**src/rtl/celula_2de3_comp.sv**
```systemverilog
// Registered 2-of-3 threshold cell with hysteresis (TH23), one independent cell per lane.
// Inputs pass through an optional synchronizer chain before reaching the state flop.
module celula_2de3_comp #(
  parameter int WIDTH       = 1,
  parameter int SYNC_STAGES = 2
) (
  input  logic             clk,
  input  logic             rst,
  input  logic [WIDTH-1:0] a,
  input  logic [WIDTH-1:0] b,
  input  logic [WIDTH-1:0] c,
  output logic [WIDTH-1:0] z
);

  // Set on two or more ones, clear on all zeros, otherwise keep the current state.
  function automatic logic [WIDTH-1:0] th23_next(
    input logic [WIDTH-1:0] sa_v,
    input logic [WIDTH-1:0] sb_v,
    input logic [WIDTH-1:0] sc_v,
    input logic [WIDTH-1:0] z_v
  );
    logic [WIDTH-1:0] majority;
    logic [WIDTH-1:0] any_one;
    majority  = (sa_v & sb_v) | (sa_v & sc_v) | (sb_v & sc_v);
    any_one   = sa_v | sb_v | sc_v;
    th23_next = majority | (z_v & any_one);
  endfunction

  logic [WIDTH-1:0] sa;
  logic [WIDTH-1:0] sb;
  logic [WIDTH-1:0] sc;
  logic [WIDTH-1:0] z_p1;

  // Stage p0: input synchronizer chains (bypassed entirely when SYNC_STAGES is 0)
  generate
    if (SYNC_STAGES == 0) begin : g_direct
      assign sa = a;
      assign sb = b;
      assign sc = c;
    end else begin : g_sync
      logic [SYNC_STAGES-1:0][WIDTH-1:0] a_sync_p0;
      logic [SYNC_STAGES-1:0][WIDTH-1:0] b_sync_p0;
      logic [SYNC_STAGES-1:0][WIDTH-1:0] c_sync_p0;

      always_ff @(posedge clk or posedge rst) begin
        if (rst) begin
          a_sync_p0 <= '0;
          b_sync_p0 <= '0;
          c_sync_p0 <= '0;
        end else begin
          a_sync_p0[0] <= a;
          b_sync_p0[0] <= b;
          c_sync_p0[0] <= c;
          for (int k = 1; k < SYNC_STAGES; k++) begin
            a_sync_p0[k] <= a_sync_p0[k-1];
            b_sync_p0[k] <= b_sync_p0[k-1];
            c_sync_p0[k] <= c_sync_p0[k-1];
          end
        end
      end

      assign sa = a_sync_p0[SYNC_STAGES-1];
      assign sb = b_sync_p0[SYNC_STAGES-1];
      assign sc = c_sync_p0[SYNC_STAGES-1];
    end
  endgenerate

  // Stage p1: cell state; the output is taken straight from this flop so it cannot glitch
  always_ff @(posedge clk or posedge rst) begin
    if (rst) begin
      z_p1 <= '0;
    end else begin
      z_p1 <= th23_next(sa, sb, sc, z_p1);
    end
  end

  assign z = z_p1;

endmodule

```
**config.mk**
```make
export PLATFORM = asap7
export DESIGN_NAME = celula_2de3_comp
export DESIGN_NICKNAME = d
export VERILOG_FILES = /design/src/rtl/celula_2de3_comp.sv
export SDC_FILE = /design/constraint.sdc
export NUM_CORES = 1
export LEC_CHECK = 0
export BUFFER_PORTS_ARGS = -buffer_cell BUFx3_ASAP7_75t_R
export CAP_MARGIN = 15
export CORE_AREA = 0.5 0.5 4.6 4.8
export CORNER = WC
export DETAILED_ROUTE_END_ITERATION = 8
export DIE_AREA = 0 0 5.1 5.3
export SLEW_MARGIN = 30
export SYNTH_ARGS = -nofsm -noshare
export SYNTH_HDL_FRONTEND = slang
export SYNTH_SLANG_ARGS = --single-unit
```
**constraint.sdc**
```tcl
# times in ps, capacitances in fF
create_clock -name clk -period 340 [get_ports clk]
set_clock_uncertainty 5 [all_clocks]
set_input_delay 102 -clock clk [delete_from_list [all_inputs] [get_ports clk]]
set_output_delay 102 -clock clk [all_outputs]
set_load 2 [all_outputs]
```
==> impl_metrics.ini, run 1 <==
[run_status]
outcome = completed

[layout]
final_net_count = 37
post-route-cell-area_um2 = 5.16
share_of_layout_cells_above_drive_strength_1_pct = 38.7
area_growth_syn_to_layout_pct = 56.6
number_of_diodes = 0

[logic_synthesis]
synth.ff_latch_count = 7
netlist_area_um2 = 3.30
yosysSeqAreaShare_pct = 80.5
synth_xor_xnor_area_share_pct = 0
ys_types = 5
post_synth.cell_area_avg_um2 = 0.206
ys_warn_count = 1
main_combinational_cell_family_by_area_after_synthesis = compound AO/OA/AOI/OAI gates
synth-simple-area-share_pct = 4.42
post_synth_inst_count = 16
share_of_the_synthesized_area_in_compound_gates_ao_oa_aoi_oai_pct = 7.08
synth_fa_ha_area_share_pct = 0

[route]
detail_route.iter0.violations = 1
vias = 170
avgViaCountPerCell = 2.79
totalWireLength_um = 32
drt-pass1-iter-count = 3
route.detailed.drc = 0
final_antenna_net_count = 0
route.detailed.wl_per_inst_um = 0.525

[global_route]
maximum_number_of_pins_on_one_net_before_global_route_repair = 8
grt_first_pass_wirelength_um = 60
grtUsageTotal_pct = 2.23
vias_in_the_first_global_route = 182
congestion_overflow_gr = 0

[worst_setup_path]
timing.critical_path.fanout_max = 3
critPathCaptureType = output port
setup.reg_to_reg.worst_slack_ps = 125
timing.setup.critical_path_class = register to output port
worstSetupStartpointType = register
regToRegEndpoint = z
critPathSlowestCell = DFFASRHQNx1
worst-endpoint-required_ps = 233
reg2reg_from = z
worst-endpoint-arrival_ps = 201
cp.buffers_inverters = 2
path_cells = INVx1 > BUFx3
slowest_stage_delay_cp_ps = 98
reg2reg_depth = 2
worst-path-stages = 2
cp_top_family = flip-flops

[power]
peakVddDrop_mv = 0.807
p_leak_nw = 35.4
pwr_density_cell_nw_per_um2 = 6930

[worst_hold_path]
worst_hold_startpoint = b
worst_hold_path.endpoint = g_sync.b_sync_p0[0]
hp-class = input port to register
hold-path-cell-count = 1

[floorplanning]
die_width_um = 5.10
core_region_um2 = 16.4
fp.dieArea_um2 = 27.0
initial_util_pct = 20.1
placementRows = 15
die_height_um = 5.30
io-pin-count = 6

[sta]
hold_violation_total_from_the_final_report = 0
fmax_mhz = 3250
relSlewSlack_pct = 73.2
setup-tns-final_ps = 0
grt_setup_unrepaired = false
layout_min_cycle_time_ps = 308
final_max_slew_viols = 0
timing.final.crit_share_pct = 90.4
timing.final.setup_violations = 0
max_slew.worst_pin.slew_ps = 85.6

[cts]
ctsLongestPathBuffers = 2
clkLatencyLatePin_ps = 53
cts_num_sinks = 7
setup_buffers_after_cts = 0
cts_tree = built
cts_hold_buf = 0
cts.htree.levels = 1
cts.repair.resized = 0
clockRootBuffer = BUFx2
clk_pin_slew_worst_paths_ps = 22
numCtsBuffers = 3

[placed_design]
gp_congestion = 0.472
placed_area_um2 = 4.87
numPortBuffers = 5
detailedPlacementHpwl_um = 26.5

[flow_run]
maxCapViolations = 0
## worst max path at each step
stage / start / endpoint / slack [ps]
2_1_floorplan: z / z / 114
3_3_place_gp: z / z / 96
3_5_place_dp: z / z / 93
4_1_cts: z / z / 31
5_1_grt: z / z / 23
6_report: z / z / 32
## registers in the layout (all words and copies together) (netlist names)
signal and cells:
sa 1, sb 1, z 1, g_sync.b_sync_p0 1
sc 1, g_sync.c_sync_p0 1, g_sync.a_sync_p0 1
## placed cells by master (no fill, tap or decap), drive strengths merged
cell	n
BUF	9
DFFASRHQN	7
INV	5
NOR2	1
OA211	2
TIEHI	7
## cell usage after synthesis
master | n | share of area [%]
NOR2x2 | 1 | 4.4
INVx1 | 5 | 6.6
OA211x2 | 2 | 7.1
TIEHIx1 | 1 | 1.3
DFFASRHQNx1 | 7 | 81
## through the flow
| stage | utilization (%) | worst slack (ps) | power, mW | hold slack (ps) | std cells |
|---|---|---|---|---|---|
| after floorplan | - | 114 | 0.0191 | 62.2 | 22 |
| after global placement | 29.7 | 95.5 | 0.0204 | 62.2 | 57 |
| after detailed placement | 29.7 | 93.5 | 0.0204 | 62.7 | 57 |
| after CTS | 31.5 | 30.7 | 0.0363 | 39.9 | 61 |
| after global routing | 31.5 | 23.5 | 0.0377 | 35.7 | 61 |
| final | 31.5 | 32.5 | 0.0357 | 41.5 | 61 |
## routing by layer
metal,vias to the layer above,wire length [µm],track usage (%)
M5,0,2,2.50
M1,68,-,-
M2,88,11,3.32
M6,0,0,0
M3,11,15,3.67
M4,3,3,1.77
M7,-,0,0
## cells by family (layout without fill, tap and decap cells)
kind of cell | after synthesis | after routing
AO/OA/AOI/OAI | 2 | 2
flip-flops | 7 | 7
other | 1 | 7
AND/OR/NAND/NOR | 1 | 1
buffers and inverters | 5 | 14
## report_power, final
part | internal, mW | total (mW) | leakage (nW) | switching, mW
Sequential | 0.0165 | 0.0170 | 17.9 | 0.000447
Clock | 0.00919 | 0.0156 | 3.77 | 0.00644
Combinational | 0.00153 | 0.00313 | 13.8 | 0.00158
Total | 0.0272 | 0.0357 | 35.4 | 0.00847
## area by class of cell
cell class,instances,area [µm²]
Tie cell,7,0.306
Inverter,5,0.219
Sequential cell,7,2.65
Timing Repair Buffer,5,0.437
Multi-Input combinational cell,3,0.379
Tap cell,30,0.875
Clock buffer,4,0.292
Fill cell,86,11.2
Power figures use the tool's default switching activity.
==> run 2, diff against run 1 <==
--- a/config.mk
+++ b/config.mk
@@ -5,7 +5,7 @@
 export SDC_FILE = /design/constraint.sdc
 export NUM_CORES = 1
 export LEC_CHECK = 0
-export BUFFER_PORTS_ARGS = -buffer_cell BUFx3_ASAP7_75t_R
+export BUFFER_PORTS_ARGS = -buffer_cell BUFx2_ASAP7_75t_R
 export CAP_MARGIN = 15
 export CORE_AREA = 0.5 0.5 4.6 4.8
 export CORNER = WC
==> run 2 against run 1 <==
Effect of this change: first-iteration DRC count stayed put; setup slack worse by 2.3 ps; non-clock buffer count stayed put.
==> impl_metrics.ini, run 2 (synthesized netlist as in run 1, its figures left out) <==
[run_status]
outcome = completed

[cts]
clk_pin_slew_worst_paths_ps = 22
cts_hold_buf = 0
clockRootBuffer = BUFx2
numCtsBuffers = 3
clkLatencyLatePin_ps = 53
cts_num_sinks = 7
ctsLongestPathBuffers = 2
cts.htree.levels = 1
cts.repair.resized = 0
cts_tree = built
setup_buffers_after_cts = 0

[route]
route.detailed.drc = 0
avgViaCountPerCell = 2.74
route.detailed.wl_per_inst_um = 0.492
final_antenna_net_count = 0
detailroute.wirelength.m4_um = 3
totalWireLength_um = 30
detail_route.iter0.violations = 1
drt-m2-wl_um = 10
drt-pass1-iter-count = 2
detailroute.wirelength.m3_um = 14
vias = 167

[layout]
number_of_diodes = 0
mostFrequentLayoutCells = BUFx2 (9), DFFASRHQNx1 (7), TIEHIx1 (7)
share_of_layout_cells_above_drive_strength_1_pct = 38.7
final_net_count = 37
mostFrequentLayoutCell = BUFx2
layout.filler_cells = 93
area_growth_syn_to_layout_pct = 54.4

[sta]
grt_setup_unrepaired = false
hold_ws_ps = 43.1
timing.final.crit_share_pct = 91.1
timing.final.setup_violations = 0
max_slew.worst_pin.slew_ps = 84.8
relSlewSlack_pct = 73.5
hold_violation_total_from_the_final_report = 0
final_max_slew_viols = 0
worst_slack_ps = 30.2
setup-tns-final_ps = 0
layout_min_cycle_time_ps = 310
fmax_mhz = 3230

[worst_hold_path]
hp-class = input port to register

[worst_setup_path]
timing.setup.critical_path_class = register to output port
worst-endpoint-arrival_ps = 203
critPathSlowestCell = DFFASRHQNx1
cp_top_family = flip-flops
cp.buffers_inverters = 2
timing.critical_path.fanout_max = 3
path_cells = INVx1 > BUFx2
worstSetupStartpointType = register
slowest_stage_delay_cp_ps = 97
worst-endpoint-required_ps = 233
critPathCaptureType = output port

[power]
peakVddDrop_mv = 0.823
power.switching_fraction_pct = 24.0
fin_total_pwr_mw = 0.0355
share_comb_of_total_power_pct = 7.9
clkPwrFrac_pct = 44.3
p_leak_nw = 33.0
power_report.internal_total_mw = 0.0269
power_frac_seq_pct = 47.8
pwr_density_cell_nw_per_um2 = 6980
net-switching-power_mw = 0.00854

[placed_design]
dp_slack_ps = 90.9
numPortBuffers = 5
gp_congestion = 0.476
detailedPlacementHpwl_um = 25

[floorplanning]
die_width_um = 5.10
die_height_um = 5.30
core_region_um2 = 16.4
placementRows = 15
fp.dieArea_um2 = 27.0
io-pin-count = 6
initial_util_pct = 20.1

[flow_run]
maxCapViolations = 0

[global_route]
congestion_overflow_gr = 0
vias_in_the_first_global_route = 168
grtUsageTotal_pct = 2.17
grt_first_pass_wirelength_um = 56
maximum_number_of_pins_on_one_net_before_global_route_repair = 8
## run 2: power groups by stage
stage          sequential [mW]  clock (mW)  combinational (mW)
6_report                0.0170      0.0157             0.00281
2_1_floorplan           0.0172           0             0.00185
4_1_cts                 0.0170      0.0161             0.00283
3_5_place_dp            0.0173           0             0.00283
3_3_place_gp            0.0173           0             0.00279
5_1_grt                 0.0170      0.0172             0.00301
## run 2: final timing paths
check,slack [ps],depth (start not counted),start,to
worst min register to register,62,1,g_sync.a_sync_p0[0],sa
worst max-delay path,30,2,z,z
worst min-delay path,43,1,b,g_sync.b_sync_p0[0]
worst max register to register,125,2,z,z
min in group asynchronous,58,2,rst,g_sync.b_sync_p0[0]
max in group asynchronous,247,2,rst,z
## run 2: layer usage
metal | vias up | part of all wire (%) | track usage (%)
M7 | - | 0 | 0
M3 | 12 | 47 | 3.55
M5 | 0 | 6.7 | 2.50
M6 | 0 | 0 | 0
M2 | 83 | 33 | 2.66
M1 | 68 | - | -
M4 | 4 | 10 | 2.30
## run 2: area by class of cell
class	count	area, µm²	area share [%]
sequential	7	2.65	52.1
timing repair buffer	5	0.365	7.16
tie	7	0.306	6.02
tap	30	0.875	17.2
clock buffer	4	0.292	5.73
multi-input combinational	3	0.379	7.45
inverter	5	0.219	4.30
## run 2: metrics by stage
stage / util [%] / std cells / cell area [µm²]
after CTS: 31.0 / 61 / 5.09
after floorplan: - / 22 / 3.56
final: 31.0 / 61 / 5.09
after global routing: 31.0 / 61 / 5.09
after detailed placement: 29.2 / 57 / 4.80
after global placement: 29.2 / 57 / 4.80
## run 2: worst register-to-register path, delay by kind of cell, from the launching register on
kind	cells	stage delay (ps)
compound gates	1	69
simple gates	1	16
flops	1	97
==> run 3, diff against run 2 <==
--- a/config.mk
+++ b/config.mk
@@ -5,6 +5,7 @@
 export SDC_FILE = /design/constraint.sdc
 export NUM_CORES = 1
 export LEC_CHECK = 0
+export ABC_AREA = 1
 export BUFFER_PORTS_ARGS = -buffer_cell BUFx2_ASAP7_75t_R
 export CAP_MARGIN = 15
 export CORE_AREA = 0.5 0.5 4.6 4.8
==> run 3 against run 2 <==
Effect of this change: sequential power about the same; flip-flop and latch count unchanged; hold slack gained 0.61 ps; fmax shrank 3.7%; die area unchanged; routed wire length fell by 3.3%; synthesized cell count increased by 25%; via count grew 3.0%.
==> impl_metrics.ini, run 3 <==
[logic_synthesis]
post_synth.cell_area_avg_um2 = 0.179
synth.largest_area_cell = DFFASRHQNx1
ys_types = 6
fraction_of_registers_with_async_set_or_reset_after_synthesis_pct = 100
yosysSeqAreaShare_pct = 74.0
synth_most_common_cell = DFFASRHQNx1
post-synth-top-area-fraction_pct = 74.0
post_synth_inst_count = 20
netlist_area_um2 = 3.59
synthTopCellsByArea = DFFASRHQNx1 (74%), NOR2x1 (9.8%), INVx1 (6.1%)
top_cells_by_instance_count_after_synthesis = DFFASRHQNx1 (7), INVx1 (5), NOR2x1 (4), NAND2x1 (2)
ys.flop_type = DFFASRHQNx1
ys_warn_count = 1
synth.ff_latch_count = 7

[flow_run]
maxCapViolations = 0

[global_route]
congestion_overflow_gr = 0
maximum_number_of_pins_on_one_net_before_global_route_repair = 8
vias_in_the_first_global_route = 169
grt_first_pass_wirelength_um = 59
grtUsageTotal_pct = 2.14

[sta]
relSlewSlack_pct = 73.4
setup-tns-final_ps = 0
fmax_mhz = 3110
layout_min_cycle_time_ps = 322
timing.final.crit_share_pct = 94.7
max_slew.worst_pin.slew_ps = 85.2
final_max_slew_viols = 0
hold_violation_total_from_the_final_report = 0
timing.final.setup_violations = 0
grt_setup_unrepaired = false

[cts]
cts_num_sinks = 7
clockRootBuffer = BUFx2
numCtsBuffers = 3
ctsLongestPathBuffers = 2
cts_tree = built
cts.repair.resized = 0
clkLatencyLatePin_ps = 53
cts.htree.levels = 1
setup_buffers_after_cts = 0
cts_hold_buf = 0
clk_pin_slew_worst_paths_ps = 22

[layout]
area_growth_syn_to_layout_pct = 50.0
mostFrequentLayoutCell = BUFx2
instances_no_fill = 65
number_of_diodes = 0
finish.utilization_pct = 32.8
mostFrequentLayoutCells = BUFx2 (9), DFFASRHQNx1 (7), TIEHIx1 (7)
final_net_count = 41
share_of_layout_cells_above_drive_strength_1_pct = 28.6
layout.filler_cells = 85

[worst_setup_path]
critPathCaptureType = output port
timing.setup.critical_path_class = register to output port
worstSetupStartpointType = register
worst-endpoint-arrival_ps = 215
timing.critical_path.fanout_max = 3
worst-endpoint-required_ps = 233

[route]
totalWireLength_um = 29
detail_route.iter0.violations = 0
route.detailed.wl_per_inst_um = 0.446
route.detailed.drc = 0
drt-pass1-iter-count = 1
avgViaCountPerCell = 2.65
vias = 172
final_antenna_net_count = 0

[floorplanning]
fp.dieArea_um2 = 27.0
io-pin-count = 6
die_width_um = 5.10
core_region_um2 = 16.4
placementRows = 15
die_height_um = 5.30
initial_util_pct = 21.9

[placed_design]
gp_congestion = 0.472
numPortBuffers = 5
detailedPlacementHpwl_um = 24.6
placed_cells_incl_taps = 61

[power]
peakVddDrop_mv = 0.977
pwr_density_cell_nw_per_um2 = 6700
p_leak_nw = 34.6

[worst_hold_path]
hp-class = input port to register

[run_status]
outcome = completed
-- run 3: critical path, stage by stage, from the launching register on --
cell and delay, ps:
DFFASRHQNx1 107, INVx1 21, BUFx2 34
-- run 3: where the power goes --
part           leakage, nW  total, mW  switching, mW  internal, mW
registers             17.9     0.0173       0.000718        0.0165
logic                 13.0    0.00318        0.00183       0.00133
clock network         3.77     0.0156        0.00644       0.00918
total                 34.6     0.0361        0.00898        0.0270
-- run 3: worst paths after layout --
| check | endpoint | startpoint | cells after the start | slack (ps) |
|---|---|---|---|---|
| hold / removal | g_sync.b_sync_p0[0] | b | 1 | 44 |
| min in group asynchronous | g_sync.a_sync_p0[0] | rst | 2 | 59 |
| setup reg to reg | z | z | 3 | 121 |
| setup / recovery | z | z | 2 | 18 |
| max in group asynchronous | sc | rst | 2 | 246 |
| hold reg to reg | sa | g_sync.a_sync_p0[0] | 1 | 59 |
-- run 3: cell families (layout without fill, tap and decap cells) --
kind of cell / count (synthesis) / count (layout) / share of synthesized area, %
other cells: 1 / 7 / 1.22
buf+inv: 5 / 14 / 6.10
flops: 7 / 7 / 74.0
simple gates: 7 / 7 / 18.7
-- run 3: final cells by class --
class / instances / area (µm²) / share of cell area [%]
tap: 30 / 0.875 / 16.3
inverter: 5 / 0.219 / 4.07
clock buffer: 4 / 0.292 / 5.42
tie: 7 / 0.306 / 5.69
timing repair buffer: 5 / 0.365 / 6.78
multi-input combinational: 7 / 0.671 / 12.5
sequential: 7 / 2.65 / 49.3
-- run 3: layer usage --
metal | up-vias | share of wire (%) | wire, µm | global-route usage, %
M3 | 10 | 45 | 13 | 3.06
M7 | - | 0 | 0 | 0
M5 | 0 | 0 | 0 | 2.00
M2 | 84 | 38 | 11 | 3.50
M6 | 0 | 0 | 0 | 0
M1 | 76 | - | - | -
M4 | 2 | 10 | 3 | 2.48
-- run 3: metrics by stage --
step / instance area (µm²) / total power [mW] / hold WS (ps) / setup WS (ps)
2_1_floorplan: 3.85 / 0.0197 / 62.2 / 101
3_3_place_gp: 5.09 / 0.0207 / 62.2 / 79.5
3_5_place_dp: 5.09 / 0.0208 / 62.6 / 78.2
4_1_cts: 5.38 / 0.0365 / 42.5 / 16.2
5_1_grt: 5.38 / 0.0375 / 40.0 / 8.63
6_report: 5.38 / 0.0361 / 43.7 / 18.2
